File: src/rtl/mash_cfg_seq_if.sv
// Register-write bus into the MASH configuration sequencer.
//   wr_en   : write strobe, at most one write per cycle
//   wr_addr : 4-bit register address
//   wr_data : 8-bit write data
// master drives the bus (host / testbench); slave is the sequencer.
interface mash_cfg_seq_if;
  logic       wr_en;
  logic [3:0] wr_addr;
  logic [7:0] wr_data;

  modport master (output wr_en, output wr_addr, output wr_data);
  modport slave  (input  wr_en, input  wr_addr, input  wr_data);
endinterface

File: src/rtl/mash_cfg_seq.sv
// Configuration sequencer in front of the NCSP MASH top.
// Shadow registers are filled from the write bus; a commit runs
// RESET -> SETTLE -> (PHASE) -> DONE, copying shadow to active on RESET entry.
// Ports:
//   i_clk, i_rst_n          clock, async active-low reset
//   wr_bus                  register-write bus (slave modport)
//   o_busy, o_done          sequence in progress / 1-cycle completion pulse
//   o_msb/o_isb/o_lsb/o_int active fractional and integer words
//   o_seed, o_sel_order, o_mash_bit, o_sel_frac, o_phaseadd  active settings
//   o_mash_rst, o_mashreseten  MASH reset request / reset enable (RESET state)
//   o_phaseadjusten         1-cycle phase-adjust pulse
// Optional feature macro: MASH_CFG_SEED_LFSR_EN (seed taken from a 12-bit LFSR).
module mash_cfg_seq #(
  parameter int unsigned RST_CYC    = 4,
  parameter int unsigned SETTLE_CYC = 8
) (
  input  logic                i_clk,
  input  logic                i_rst_n,
  mash_cfg_seq_if.slave       wr_bus,
  output logic                o_busy,
  output logic                o_done,
  output logic [7:0]          o_msb,
  output logic [7:0]          o_isb,
  output logic [7:0]          o_lsb,
  output logic [7:0]          o_int,
  output logic [11:0]         o_seed,
  output logic [1:0]          o_sel_order,
  output logic [3:0]          o_mash_bit,
  output logic                o_sel_frac,
  output logic [11:0]         o_phaseadd,
  output logic                o_mash_rst,
  output logic                o_mashreseten,
  output logic                o_phaseadjusten
);

  localparam int unsigned CNT_W    = 8;
  localparam int unsigned SEED_W   = 12;
  localparam logic [CNT_W-1:0] RST_LOAD    = CNT_W'(RST_CYC - 1);
  localparam logic [CNT_W-1:0] SETTLE_LOAD = CNT_W'(SETTLE_CYC - 1);

  typedef enum logic [2:0] {
    ST_IDLE, ST_RESET, ST_SETTLE, ST_PHASE, ST_DONE
  } state_t;

  state_t           state_q, state_d;
  logic [CNT_W-1:0] cnt_q, cnt_d;
  logic             pend_q, pend_d;
  logic             pend_ph_q, pend_ph_d;
  logic             run_ph_q, run_ph_d;
  logic             copy_c;

  logic [7:0]        sh_msb_q, sh_isb_q, sh_lsb_q, sh_int_q;
  logic [SEED_W-1:0] sh_seed_q;
  logic [1:0]        sh_order_q;
  logic              sh_frac_q;
  logic [3:0]        sh_mbit_q;
  logic [11:0]       sh_phadd_q;
  logic [SEED_W-1:0] seed_src_c;

  logic commit_c, ph_req_c;
  assign commit_c = wr_bus.wr_en && (wr_bus.wr_addr == 4'hA) && wr_bus.wr_data[0];
  assign ph_req_c = wr_bus.wr_data[1];

  // Shadow register file, writable in any state
  always_ff @(posedge i_clk or negedge i_rst_n) begin
    if (!i_rst_n) begin
      sh_msb_q   <= '0;
      sh_isb_q   <= '0;
      sh_lsb_q   <= '0;
      sh_int_q   <= '0;
      sh_seed_q  <= '0;
      sh_order_q <= '0;
      sh_frac_q  <= 1'b0;
      sh_mbit_q  <= '0;
      sh_phadd_q <= '0;
    end else if (wr_bus.wr_en) begin
      case (wr_bus.wr_addr)
        4'h0: sh_msb_q          <= wr_bus.wr_data;
        4'h1: sh_isb_q          <= wr_bus.wr_data;
        4'h2: sh_lsb_q          <= wr_bus.wr_data;
        4'h3: sh_int_q          <= wr_bus.wr_data;
        4'h4: sh_seed_q[7:0]    <= wr_bus.wr_data;
        4'h5: sh_seed_q[11:8]   <= wr_bus.wr_data[3:0];
        4'h6: begin
          sh_frac_q  <= wr_bus.wr_data[2];
          sh_order_q <= wr_bus.wr_data[1:0];
        end
        4'h7: sh_mbit_q         <= wr_bus.wr_data[3:0];
        4'h8: sh_phadd_q[7:0]   <= wr_bus.wr_data;
        4'h9: sh_phadd_q[11:8]  <= wr_bus.wr_data[3:0];
        default: ;
      endcase
    end
  end

`ifdef MASH_CFG_SEED_LFSR_EN
  // Fibonacci LFSR x^12+x^6+x^4+x+1; a bus reseed wins over a step in the same cycle
  logic [SEED_W-1:0] lfsr_q;
  logic [SEED_W-1:0] reseed_val_c;
  logic              reseed_c;
  logic              lfsr_fb_c;

  assign lfsr_fb_c = lfsr_q[11] ^ lfsr_q[5] ^ lfsr_q[3] ^ lfsr_q[0];
  assign reseed_c  = wr_bus.wr_en && ((wr_bus.wr_addr == 4'h4) || (wr_bus.wr_addr == 4'h5));

  always_comb begin
    reseed_val_c = sh_seed_q;
    if (wr_bus.wr_addr == 4'h4) reseed_val_c[7:0]  = wr_bus.wr_data;
    else                        reseed_val_c[11:8] = wr_bus.wr_data[3:0];
    if (reseed_val_c == '0) reseed_val_c = SEED_W'(1);
  end

  always_ff @(posedge i_clk or negedge i_rst_n) begin
    if (!i_rst_n)      lfsr_q <= SEED_W'(1);
    else if (reseed_c) lfsr_q <= reseed_val_c;
    else if (copy_c)   lfsr_q <= {lfsr_q[10:0], lfsr_fb_c};
  end

  assign seed_src_c = lfsr_q;
`else
  assign seed_src_c = sh_seed_q;
`endif

  // Sequencer state register
  always_ff @(posedge i_clk or negedge i_rst_n) begin
    if (!i_rst_n) begin
      state_q   <= ST_IDLE;
      cnt_q     <= '0;
      pend_q    <= 1'b0;
      pend_ph_q <= 1'b0;
      run_ph_q  <= 1'b0;
    end else begin
      state_q   <= state_d;
      cnt_q     <= cnt_d;
      pend_q    <= pend_d;
      pend_ph_q <= pend_ph_d;
      run_ph_q  <= run_ph_d;
    end
  end

  // Next-state logic; copy_c marks every entry into RESET
  always_comb begin
    state_d   = state_q;
    cnt_d     = cnt_q;
    pend_d    = pend_q;
    pend_ph_d = pend_ph_q;
    run_ph_d  = run_ph_q;
    copy_c    = 1'b0;
    case (state_q)
      ST_IDLE: begin
        if (commit_c) begin
          state_d  = ST_RESET;
          cnt_d    = RST_LOAD;
          run_ph_d = ph_req_c;
          copy_c   = 1'b1;
        end
      end
      ST_RESET: begin
        if (cnt_q == '0) begin
          state_d = ST_SETTLE;
          cnt_d   = SETTLE_LOAD;
        end else begin
          cnt_d = cnt_q - CNT_W'(1);
        end
      end
      ST_SETTLE: begin
        if (cnt_q == '0) state_d = run_ph_q ? ST_PHASE : ST_DONE;
        else             cnt_d   = cnt_q - CNT_W'(1);
      end
      ST_PHASE: state_d = ST_DONE;
      ST_DONE: begin
        // A commit landing in DONE merges with any held one
        if (pend_q || commit_c) begin
          state_d   = ST_RESET;
          cnt_d     = RST_LOAD;
          run_ph_d  = pend_ph_q | (commit_c & ph_req_c);
          pend_d    = 1'b0;
          pend_ph_d = 1'b0;
          copy_c    = 1'b1;
        end else begin
          state_d = ST_IDLE;
        end
      end
      default: state_d = ST_IDLE;
    endcase
    if (commit_c && (state_q != ST_IDLE) && (state_q != ST_DONE)) begin
      pend_d    = 1'b1;
      pend_ph_d = pend_ph_q | ph_req_c;
    end
  end

  // Registered control outputs decoded from the next state
  always_ff @(posedge i_clk or negedge i_rst_n) begin
    if (!i_rst_n) begin
      o_busy          <= 1'b0;
      o_done          <= 1'b0;
      o_mash_rst      <= 1'b0;
      o_mashreseten   <= 1'b0;
      o_phaseadjusten <= 1'b0;
    end else begin
      o_busy          <= (state_d != ST_IDLE);
      o_done          <= (state_d == ST_DONE);
      o_mash_rst      <= (state_d == ST_RESET);
      o_mashreseten   <= (state_d == ST_RESET);
      o_phaseadjusten <= (state_d == ST_PHASE);
    end
  end

  // Active settings change only on RESET entry
  always_ff @(posedge i_clk or negedge i_rst_n) begin
    if (!i_rst_n) begin
      o_msb       <= '0;
      o_isb       <= '0;
      o_lsb       <= '0;
      o_int       <= '0;
      o_seed      <= '0;
      o_sel_order <= '0;
      o_mash_bit  <= '0;
      o_sel_frac  <= 1'b0;
      o_phaseadd  <= '0;
    end else if (copy_c) begin
      o_msb       <= sh_msb_q;
      o_isb       <= sh_isb_q;
      o_lsb       <= sh_lsb_q;
      o_int       <= sh_int_q;
      o_seed      <= seed_src_c;
      o_sel_order <= sh_order_q;
      o_mash_bit  <= sh_mbit_q;
      o_sel_frac  <= sh_frac_q;
      o_phaseadd  <= sh_phadd_q;
    end
  end

endmodule
File: src/flat_wrapper.sv
// flat-port wrapper written by rule: the top's interface ports become plain ports
module mash_cfg_seq_flat 
#(
  parameter int unsigned RST_CYC    = 4,
  parameter int unsigned SETTLE_CYC = 8
)
  (i_clk, i_rst_n, o_busy, o_done, o_msb, o_isb, o_lsb, o_int, o_seed, o_sel_order, o_mash_bit, o_sel_frac, o_phaseadd, o_mash_rst, o_mashreseten, o_phaseadjusten, wr_bus_wr_en, wr_bus_wr_addr, wr_bus_wr_data);
  mash_cfg_seq_if wr_bus_i ();
  input  logic i_clk;
  input  logic i_rst_n;
  output logic o_busy;
  output logic o_done;
  output logic [7:0] o_msb;
  output logic [7:0] o_isb;
  output logic [7:0] o_lsb;
  output logic [7:0] o_int;
  output logic [11:0] o_seed;
  output logic [1:0] o_sel_order;
  output logic [3:0] o_mash_bit;
  output logic o_sel_frac;
  output logic [11:0] o_phaseadd;
  output logic o_mash_rst;
  output logic o_mashreseten;
  output logic o_phaseadjusten;
  input wire logic [$bits(wr_bus_i.wr_en)-1:0] wr_bus_wr_en;
  input wire logic [$bits(wr_bus_i.wr_addr)-1:0] wr_bus_wr_addr;
  input wire logic [$bits(wr_bus_i.wr_data)-1:0] wr_bus_wr_data;
  assign wr_bus_i.wr_en = wr_bus_wr_en;
  assign wr_bus_i.wr_addr = wr_bus_wr_addr;
  assign wr_bus_i.wr_data = wr_bus_wr_data;
  mash_cfg_seq #(.RST_CYC(RST_CYC), .SETTLE_CYC(SETTLE_CYC)) u_core (.i_clk(i_clk), .i_rst_n(i_rst_n), .wr_bus(wr_bus_i), .o_busy(o_busy), .o_done(o_done), .o_msb(o_msb), .o_isb(o_isb), .o_lsb(o_lsb), .o_int(o_int), .o_seed(o_seed), .o_sel_order(o_sel_order), .o_mash_bit(o_mash_bit), .o_sel_frac(o_sel_frac), .o_phaseadd(o_phaseadd), .o_mash_rst(o_mash_rst), .o_mashreseten(o_mashreseten), .o_phaseadjusten(o_phaseadjusten));
endmodule
File: config.mk
export PLATFORM = ihp-sg13g2
export DESIGN_NAME = mash_cfg_seq_flat
export DESIGN_NICKNAME = d
export VERILOG_FILES = /design/src/rtl/mash_cfg_seq_if.sv /design/src/rtl/mash_cfg_seq.sv /design/src/flat_wrapper.sv
export SDC_FILE = /design/constraint.sdc
export NUM_CORES = 1
export LEC_CHECK = 0
export BUFFER_PORTS_ARGS = -buffer_cell sg13g2_buf_1
export CORE_MARGIN = 18
export CORE_UTILIZATION = 35
export DETAILED_ROUTE_END_ITERATION = 10
export SYNTH_ARGS = -nofsm -noshare
export SYNTH_HDL_FRONTEND = slang
export SYNTH_SLANG_ARGS = --single-unit
File: constraint.sdc
create_clock -name i_clk -period 2.12 [get_ports i_clk]
set_input_delay 0.318 -clock i_clk [delete_from_list [all_inputs] [get_ports i_clk]]
set_output_delay 0.318 -clock i_clk [all_outputs]
set_load 0.01 [all_outputs]
==> qor.txt, run 1 <==
CTS Sinks: 143
Initial DRC count: 136
R2R cell count: 5
Hold crit path type: in2reg
Slew headroom: 78.0%
Clock Root Buffer: buf_8
#FFs+latches synth: 143
Combinational share of power: 3.1%
Worst slew pin tran: 0.552 ns
Tcrit/Tclk final: 61.5%
R2r setup slk: 0.82 ns
Post-cts sizing count: 0
HPWL Detailed: 13.6 mm
Worst slack, placed: 0.531 ns
Prevailing post-synth register cell: dfrbpq_1
All-Layer GR Usage: 5.81%
Hold Path Cell Cnt: 2
Drt drc: 0
Crit path launch type: flip-flop
Unique masters post-synth: 26
Post-route worst setup slack: 0.817 ns
Post-Place Cells: 491
CP endpoint kind: flip-flop
Largest net degree at the start of global routing: 17
I/O pin cnt: 83
Mean Syn Cell Area: 27.5 sq um
Hold-fix buffer count after cts: 0
LEAKAGE: 1130 nW
Pre-Repair DR Iteration Count: 4
Final nets: 557
Pwr Total: 7.53 mW
Setup repair after global routing missed its margin: false
Int Power: 6.38 mW
Top cells by area, synth: dfrbpq_1, mux2_1, buf_8
TritonCTS Buffers: 49
Syn_nets: 393
Vias in the first global route: 3777
Initial antenna violation count: 0
Sw Ratio: 15.2%
Endpoints failing hold: 0
Clk slew on worst S/H paths: 0.03 ns
FF+latch area: 7010 sq um
# setup viols final: 0
P_sw: 1.14 mW
Final ANT Viol Nets: 0
CP Data Required Time: 2.36 ns
Clk_skew: 0.00351 ns
Share of the synthesized area in the top cell type: 67.3%
Mapped cell area: 10400 sq um
Max-slew violations: 0
Worst Hold End: u_core.sh_phadd_q[10]
Min Clock Period, post-route: 1.30 ns
H-tree depth: 5
Count of standard-cell rows: 45
Power density over the cells: 592 nW/um^2
Sequential share of power: 54.3%
GP Congestion: 0.474
Die Ht: 208 microns
Synth cell count leaders: dfrbpq_1, mux2_1, nand2_1, o21ai_1, nor2_1
Mapped Cells: 378
Port Buf Inserts: 82
Clock Latency Late Sink: 0.36 ns
Non-Filler Instances: 555
Fmax: 768 MHz
Area growth, synth to finish: 22.3%
Worst R2R Start: u_core.cnt_q[0]
Clk pwr share: 42.6%
Filler cells: 1627
Max-fanout violation count: 1
Via-to-Cell Ratio: 6.16
Die area: 43400 sq um
Detailed-route via count: 3419
Outcome: finished with violations
Total of max-cap violations: 0
Failing checks: max-fanout violations
# diodes: 0
Area of the multi-input gates: 3150 sq um
First-pass GRT wire length: 27.9 mm
TAP cells: 0
Top-count cell post-synth: dfrbpq_1
Initial Util: 35.6%
Layout cell share with drive strength beyond 1: 10.3%
CP startpoint: u_core.cnt_q[0]
Hold Path Origin: wr_bus_wr_data[2]
R2R Path End: u_core.cnt_q[0]
Die Wd: 208 microns
CTS tree: done
Detailed Route WL: 18.3 mm
GR Overflow Total: 0
Class of the most critical setup path: reg2reg
Seq/Total Area, Yosys: 67.3%
Post-CTS Setup Inserts: 0
Per-cell routed wire length: 33.0 microns
Max clock buf depth: 3
Critical Path AT: 1.55 ns
Setup TNS: 0 ns
Synth area leader: dfrbpq_1
CP max FO: 6
Core box area: 29200 sq um
YS warnings: 1
Maximum vdd drop: 4.67 mV
layer usage:
layer / global-route usage (%) / routed length, microns / up-vias
Metal2: 13.6 / 9590 / 1597
Metal3: 10.0 / 8620 / 22
Metal1: - / - / 1800
Metal4: 0 / 118 / 0
Metal5: 0 / 0 / -
cell usage in the layout (no fill, tap or decap), types with 7 or more instances in the layout:
cell / Yosys / routed
nor2b_1: 7 / 7
buf_1: 7 / 130
buf_8: 4 / 33
buf_16: 0 / 16
o21ai_1: 10 / 10
mux2_1: 127 / 127
nand2_1: 11 / 11
nand2b_1: 7 / 7
inv_1: 6 / 21
dfrbpq_1: 143 / 143
nor2_1: 9 / 9
worst max-delay path by stage:
| stage | to | slack (ns) | cells past startpoint |
|---|---|---|---|
| after floorplan | u_core.o_phaseadd[10] | 0.90 | 7 |
| after global placement | u_core.o_seed[5] | 0.57 | 7 |
| after detailed placement | u_core.sh_phadd_q[0] | 0.53 | 5 |
| after CTS | u_core.cnt_q[0] | 0.84 | 5 |
| after global routing | u_core.cnt_q[1] | 0.74 | 5 |
| final | u_core.cnt_q[0] | 0.82 | 5 |
sequential cells by signal, indices dropped and copies added (netlist names), 4 cells and up:
register,count
u_core.o_phaseadd,12
u_core.o_isb,8
u_core.sh_mbit_q,4
u_core.sh_int_q,8
u_core.seed_src_c,12
u_core.sh_isb_q,8
u_core.o_mash_bit,4
u_core.o_seed,12
u_core.o_lsb,8
u_core.o_int,8
u_core.sh_lsb_q,8
u_core.sh_phadd_q,12
u_core.sh_msb_q,8
u_core.o_msb,8
u_core.cnt_q,8
power groups by stage:
| stage | Combinational, mW | Sequential, mW | Clock [mW] |
|---|---|---|---|
| after global placement | 0.231 | 4.11 | 0 |
| after CTS | 0.239 | 4.09 | 3.23 |
| final | 0.236 | 4.09 | 3.21 |
| after global routing | 0.261 | 4.11 | 3.36 |
| after floorplan | 0.158 | 4.07 | 0 |
| after detailed placement | 0.237 | 4.12 | 0 |
layout make-up:
class | count | area share, %
clock buffer | 49 | 11.8
clock inverter | 15 | 0.642
inverter | 6 | 0.257
multi-input combinational | 212 | 24.8
sequential | 143 | 55.1
timing repair buffer | 130 | 7.42
worst max-delay path, cell delays in order (launching register included):
cell      delay, ns
dfrbpq_1       0.24
nor4_2         0.29
nand2_1        0.26
a21oi_2        0.18
nand2_1        0.09
mux2_1         0.12
kinds of logic (layout without fill, tap and decap cells):
group                     Yosys count  in the layout  synth area share (%)
AOI/OAI and AO/OA                  23             23                  2.25
DFF                               143            143                  67.3
muxes                             127            127                  22.2
xor gates and xnor gates            1              1                 0.140
and+or+nand+nor                    61             61                  5.77
buffers and inverters              23            200                  2.34
stage by stage:
stage,hold slack (ns),utilization (%),area [sq um]
6_report,0.190,43.5,12700
5_1_grt,0.169,43.5,12700
4_1_cts,0.174,43.5,12700
3_5_place_dp,0.286,38.1,11100
3_3_place_gp,0.280,38.1,11100
2_1_floorplan,0.268,-,10400
Power figures use the tool's default switching activity.
==> run 2: changes to the inputs <==
--- a/config.mk
+++ b/config.mk
@@ -5,6 +5,7 @@
 export SDC_FILE = /design/constraint.sdc
 export NUM_CORES = 1
 export LEC_CHECK = 0
+export ABC_AREA = 1
 export BUFFER_PORTS_ARGS = -buffer_cell sg13g2_buf_1
 export CORE_MARGIN = 18
 export CORE_UTILIZATION = 35
==> constraint.sdc (replaced) <==
create_clock -name i_clk -period 1.1 [get_ports i_clk]
set_input_delay 0.165 -clock i_clk [delete_from_list [all_inputs] [get_ports i_clk]]
set_output_delay 0.165 -clock i_clk [all_outputs]
set_load 0.01 [all_outputs]
==> run 2 against run 1 <==
  * The run ends with max-fanout violations, negative setup slack unresolved
  * Synthesized area shrank 1.2%
  * Worst hold slack lost 0.14 ns
  * Synthesized cell count increased by 23%
  * Count of clock-buffer cells in the layout unchanged
  * Maximum frequency is 9.0% higher
  * Die area shrank 1.0%
  * Flip-flop and latch count stayed put
  * Power increased by 92%
  * Critical path type unchanged
  * Critical endpoint is now u_core.o_busy
  * Largest cell class unchanged
  * Largest power group unchanged
==> qor.txt, run 2 <==
Post-route worst setup slack: -0.0951 ns (-0.912 ns)
Commonest non-fill, non-tap cell in the layout: dfrbpq_1
Endpoints failing hold: 0 (unchanged)
Share of the synthesized area in the top cell type: 68.2% (+0.84 points)
Per-cell routed wire length: 28.0 microns (-15%)
# diodes: 0 (unchanged)
Port Buf Inserts: 82 (unchanged)
CTS tree: done
Clk slew on worst S/H paths: 0.02 ns (about the same)
#FFs+latches synth: 143 (unchanged)
Vias in the first global route: 4365 (+16%)
Critical Path AT: 1.42 ns (-0.13 ns)
Max-fanout violation count: 1 (unchanged)
Max-slew violations: 0 (unchanged)
Detailed Route WL: 19.4 mm (+5.9%)
Max clock buf depth: 3 (unchanged)
HPWL Detailed: 14.2 mm (+4.4%)
Crit path launch type: flip-flop
Slew headroom: 86.0% (+8.1 points)
Commonest cells after routing, fill and taps aside: dfrbpq_1, buf_1, nand2_1, o21ai_1, mux2_1
Detailed-route via count: 3993 (+17%)
Top cells by area, synth: dfrbpq_1, mux2_1, nand2_1
Die Ht: 207 microns (-0.51%)
Mean Syn Cell Area: 22.1 sq um (-20%)
Seq/Total Area, Yosys: 68.2% (+0.84 points)
Crit path top cell by count: nand3_1
Via-to-Cell Ratio: 5.76 (-6.5%)
Worst slack, placed: -0.107 ns (-0.637 ns)
Setup repair after global routing missed its margin: true
Total of max-cap violations: 0 (unchanged)
Prevailing post-synth register cell: dfrbpq_1
Hold crit path type: in2reg
Area of the multi-input gates: 2990 sq um (-5.3%)
Count of standard-cell rows: 45 (unchanged)
Proportion of synthesized area in mux cells: 11.1% (-11 points)
Synth area leader: dfrbpq_1
Slowest-stage cell, CP: dfrbpq_2
Min Clock Period, post-route: 1.20 ns (-0.108 ns)
YS warnings: 1 (unchanged)
CTS Sinks: 143 (unchanged)
Class of the most critical setup path: reg2reg
Worst slew pin tran: 0.350 ns (-0.202 ns)
CP Data Required Time: 1.32 ns (-1.04 ns)
Top-count cell post-synth: dfrbpq_1
CP endpoint kind: flip-flop
XOR/XNOR Fraction of Synth Area: 0.565% (+0.43 points)
First-pass GRT wire length: 29.8 mm (+6.7%)
Mapped cell area: 10300 sq um (-1.2%)
TAP cells: 0 (unchanged)
GP Congestion: 0.484 (+2.1%)
Synth cell count leaders: dfrbpq_1, nand2_1, o21ai_1, mux2_1, inv_1
Clock Root Buffer: buf_8
Layout cell share with drive strength beyond 1: 15.9% (+5.6 points)
CP cell instances: nor2_2 -> nand3_1 -> nor3_2 -> nand3_1 -> buf_1 -> o21ai_1 -> nand3_1
Pre-Repair DR Iteration Count: 4 (unchanged)
FF+latch area: 7010 sq um (about the same)
Tcrit/Tclk final: 109% (+47 points)
Core box area: 29100 sq um (-0.56%)
Worst path max stage delay: 0.19 ns (-0.10 ns)
Largest net degree at the start of global routing: 17 (unchanged)
Outcome: finished with violations
Area growth, synth to finish: 30.6%
Clock Latency Late Sink: 0.37 ns (about the same)
H-tree depth: 5 (unchanged)
Fmax: 837 MHz (+9.0%)
Pwr Total: 14.4 mW (+92%)
Die Wd: 207 microns (-0.51%)
Maximum vdd drop: 13.7 mV (+190%)
Unique masters post-synth: 24 (-7.7%)
All-Layer GR Usage: 6.11% (+0.31 points)
# setup viols final: 8 (+8)
TritonCTS Buffers: 49 (unchanged)
Worst hold slack: 0.0489 ns (-0.141 ns)
Power density over the cells: 1080 nW/um^2 (+82%)
Setup TNS: -0.246 ns (-0.246 ns)
Final nets: 695 (+25%)
Post-synthesis compound-gate area fraction: 6.75% (+4.5 points)
Simple-Gate Fraction of Synth Area: 10.3% (+4.5 points)
I/O pin cnt: 83 (unchanged)
LEAKAGE: 1080 nW (-4.4%)
GR Overflow Total: 0 (unchanged)
Failing checks: max-fanout violations, negative setup slack
Final ANT Viol Nets: 0 (unchanged)
Initial antenna violation count: 0 (unchanged)
CP max FO: 3 (-3)
Initial Util: 35.3% (-0.24 points)
Filler cells: 1641 (+0.86%)
Syn_nets: 479 (+22%)
Die area: 43000 sq um (-1.0%)
Mapped Cells: 464 (+23%)
Initial DRC count: 159 (+17%)
Clk_skew: 0.0102 ns (+0.00673 ns)
Drt drc: 0 (unchanged)
Largest family of logic cells by synthesized area: multiplexers
-- run 2: power breakdown --
group          switching, mW  total (mW)  internal, mW
clock network           1.83        6.18          4.34
registers              0.177        7.78          7.61
logic                  0.275       0.471         0.196
-- run 2: worst max-delay path: cells and delay by family (launching register included) --
kind / cells / cell delay, ns
buffers and inverters: 1 / 0.11
AOI/OAI and AO/OA: 1 / 0.12
DFF: 1 / 0.19
and+or+nand+nor: 5 / 0.66
-- run 2: cell type report --
class / instances / area share [%]
clock inverter: 15 / 0.609
multi-input combinational: 279 / 22.3
timing repair buffer: 180 / 12.5
sequential: 143 / 52.2
clock buffer: 49 / 11.2
inverter: 27 / 1.14
-- run 2: worst paths after layout --
check,from,to,slack [ns],depth (start not counted)
hold / removal,wr_bus_wr_data[1],u_core.pend_ph_q,0.05,3
max in group asynchronous,i_rst_n,u_core.cnt_q[1],0.53,3
min in group asynchronous,i_rst_n,u_core.o_sel_order[0],0.37,2
setup reg to reg,u_core.cnt_q[1],u_core.o_busy,-0.1,7
setup / recovery,u_core.cnt_q[1],u_core.o_busy,-0.1,7
hold reg to reg,u_core.sh_mbit_q[2],u_core.sh_mbit_q[2],0.28,2
-- run 2: kinds of logic (layout without fill, tap and decap cells) --
logic type / after synthesis / after routing
DFF: 143 / 143
xor gates and xnor gates: 4 / 4
buffers and inverters: 42 / 271
muxes: 63 / 63
and+or+nand+nor: 136 / 136
AOI/OAI and AO/OA: 76 / 76
-- run 2: per-layer routing --
layer   track usage [%]  share of wire [%]  up-vias  wire [microns]
Metal5                0                  0        -               0
Metal1                -                  -     2120               -
Metal2             14.6                 52     1808           10100
Metal3             10.1                 46       65            8840
Metal4            0.228                2.3        0             446
-- run 2: timing repair --
item / in CTS / in global routing
setup buffers: 1 / 4
hold endpoints to repair: 1 / 0
gates resized for setup: 2 / 13
hold buffers: 1 / 0
endpoints found under the setup margin: 6 / 13
pin swaps: 2 / 8
-- run 2: metrics by stage --
step / cells / cell area, sq um / utilization, %
floorplan: 464 / 10300 / -
global placement: 623 / 11700 / 40.3
detailed placement: 623 / 11700 / 40.3
CTS: 689 / 13300 / 45.8
global route: 693 / 13400 / 46.1
finish: 693 / 13400 / 46.1
==> run 3: changes to the inputs <==
--- a/config.mk
+++ b/config.mk
@@ -8,8 +8,10 @@
 export ABC_AREA = 1
 export BUFFER_PORTS_ARGS = -buffer_cell sg13g2_buf_1
 export CORE_MARGIN = 18
-export CORE_UTILIZATION = 35
+export CORE_UTILIZATION = 50
 export DETAILED_ROUTE_END_ITERATION = 10
+export PLACE_DENSITY = 0.82
+export RECOVER_POWER = 100
 export SYNTH_ARGS = -nofsm -noshare
 export SYNTH_HDL_FRONTEND = slang
 export SYNTH_SLANG_ARGS = --single-unit
==> run 3 against run 2 <==
  * The flow still finishes with violations (max-fanout violations, negative setup slack)
  * Power about the same
  * Count of clock-buffer cells in the layout unchanged
  * Clock power about the same
  * Largest cell class unchanged
  * Combinational power down 5.7%
  * Cell count down 0.14%
  * Die area down 25%
  * Sequential share of layout area up 1.1 points
  * Worst setup slack better by 0.048 ns
  * Non-clock buffer count down 1
  * Via count up 4.4%
==> qor.txt, run 3 (synthesized netlist as in run 2, its figures left out) <==
FF+latch area: 7010 sq um (about the same)
Power density over the cells: 1100 nW/um^2 (+2.0%)
CTS Sinks: 143 (unchanged)
Setup TNS: -0.219 ns (+0.0266 ns)
Count of standard-cell rows: 37 (-18%)
CP cell instances: inv_1 -> nand3_1 -> inv_2 -> nor2_1 -> nand2_1 -> nand2_2 -> buf_2 -> nor2_1 -> nand2_1 -> nand2_2
Setup repair after global routing missed its margin: true
Detailed-route via count: 4170 (+4.4%)
Slowest-stage cell, CP: dfrbpq_2
Hold Path Cell Cnt: 3 (unchanged)
CTS tree: done
Largest net degree at the start of global routing: 17 (unchanged)
LEAKAGE: 539 nW (-50%)
Via-to-Cell Ratio: 6.03 (+4.6%)
Hold crit path type: in2reg
Worst slew pin tran: 0.269 ns (-0.0810 ns)
Crit path launch type: flip-flop
Layout Cell Area excl Fill: 13100 sq um (-2.0%)
Area of the multi-input gates: 3000 sq um (+0.36%)
Max-fanout violation count: 1 (unchanged)
# setup viols final: 10 (+2)
Clock Latency Late Sink: 0.36 ns (about the same)
Commonest cells after routing, fill and taps aside: buf_1, dfrbpq_1, nand2_1, o21ai_1, mux2_1
Initial antenna violation count: 0 (unchanged)
Max-slew violations: 0 (unchanged)
Tcrit/Tclk final: 104% (-4.3 points)
Fmax: 871 MHz (+4.2%)
HPWL Detailed: 14.1 mm (-0.71%)
# diodes: 0 (unchanged)
R2R cell count: 10 (+3)
I/O pin cnt: 83 (unchanged)
TAP cells: 0 (unchanged)
Endpoints failing hold: 0 (unchanged)
Worst path max stage delay: 0.22 ns (+0.03 ns)
Layout cell share with drive strength beyond 1: 12.0% (-3.9 points)
Max clock buf depth: 3 (unchanged)
Drt drc: 0 (unchanged)
Per-cell routed wire length: 28.9 microns (+3.1%)
Die area: 32200 sq um (-25%)
Initial DRC count: 173 (+8.8%)
Final core utilization: 65.7% (+20 points)
Vias in the first global route: 4375 (+0.23%)
Commonest non-fill, non-tap cell in the layout: buf_1
Initial Util: 51.4% (+16 points)
GP Congestion: 0.497 (+2.7%)
Final nets: 694 (-0.14%)
Clk_skew: 0.00597 ns (-0.00427 ns)
Total of max-cap violations: 0 (unchanged)
Die Ht: 179 microns (-13%)
GR Overflow Total: 0 (unchanged)
CP max FO: 7 (+4)
Hold Path Origin: wr_bus_wr_data[1]
Filler cells: 894 (-46%)
Worst R2R Start: u_core.o_done
First-pass GRT wire length: 30.9 mm (+3.6%)
All-Layer GR Usage: 8.54% (+2.4 points)
DP Area: 11500 sq um (-1.4%)
Post-route worst setup slack: -0.0475 ns (+0.0477 ns)
TritonCTS Buffers: 49 (unchanged)
Detailed Route WL: 20.0 mm (+2.9%)
Worst slack, placed: -0.121 ns (-0.0145 ns)
Maximum vdd drop: 33.4 mV (+140%)
Clock Root Buffer: buf_8
Port Buf Inserts: 82 (unchanged)
Core box area: 20000 sq um (-31%)
Critical Path AT: 1.40 ns (-0.02 ns)
Final ANT Viol Nets: 0 (unchanged)
Area growth, synth to finish: 27.9%
R2R Path End: u_core.cnt_q[4]
Worst Hold End: u_core.pend_ph_q
Outcome: finished with violations
R2r setup slk: -0.05 ns (+0.05 ns)
CP Data Required Time: 1.35 ns (+0.03 ns)
Clk slew on worst S/H paths: 0.03 ns (about the same)
CP endpoint kind: flip-flop
H-tree depth: 5 (unchanged)
Die Wd: 179 microns (-13%)
Pre-Repair DR Iteration Count: 4 (unchanged)
Slew headroom: 89.3% (+3.2 points)
Class of the most critical setup path: reg2reg
Failing checks: max-fanout violations, negative setup slack
Min Clock Period, post-route: 1.15 ns (-0.0477 ns)
## run 3: worst max-delay path: cells and delay by family (launching register included)
kind / cells / cell delay [ns]
flops: 1 / 0.22
simple gates: 7 / 0.54
buf+inv: 3 / 0.26
## run 3: worst max path at each step
stage / start / endpoint / slack, ns / cells past startpoint
2_1_floorplan: u_core.cnt_q[0] / u_core.cnt_q[5] / 0.03 / 9
3_3_place_gp: wr_bus_wr_en / u_core.o_isb[2] / -0.06 / 9
3_5_place_dp: wr_bus_wr_addr[1] / u_core.cnt_q[6] / -0.12 / 12
4_1_cts: u_core.cnt_q[0] / u_core.cnt_q[4] / -0.04 / 9
5_1_grt: u_core.cnt_q[1] / u_core.o_busy / -0.15 / 8
6_report: u_core.o_done / u_core.cnt_q[4] / -0.05 / 10
## run 3: stage by stage
| stage | power (mW) | hold WS [ns] | cells |
|---|---|---|---|
| after floorplan | 7.99 | 0.262 | 464 |
| after global placement | 8.21 | 0.274 | 623 |
| after detailed placement | 8.26 | 0.283 | 623 |
| after CTS | 14.5 | 0.0395 | 690 |
| after global routing | 14.8 | 0.0524 | 692 |
| final | 14.4 | 0.0697 | 692 |
## run 3: layout make-up
type / count / share of cell area, %
repair buffers: 179 / 10.6
flip-flops and latches: 143 / 53.3
clock buffers: 49 / 11.4
clock inverters: 15 / 0.621
multi-input cells: 279 / 22.8
inverters: 27 / 1.17
## run 3: repair_timing
action,in CTS,in global routing
hold buffers,1,0
resized for setup,6,18
setup endpoints to repair,13,29
pin swaps,2,5
setup buffers,2,2
endpoints found under the hold margin,1,0
## run 3: report_power, final
| part | internal, mW | total [mW] | switching, mW |
|---|---|---|---|
| Sequential | 7.60 | 7.78 | 0.170 |
| Clock | 4.35 | 6.20 | 1.85 |
| Combinational | 0.157 | 0.444 | 0.287 |
## run 3: routing by layer
| layer | up-vias | track usage, % | wire [microns] |
|---|---|---|---|
| Metal2 | 1935 | 22.5 | 11000 |
| Metal5 | - | 0 | 15 |
| Metal1 | 2127 | - | - |
| Metal4 | 4 | 0.0982 | 543 |
| Metal3 | 104 | 12.7 | 8420 |
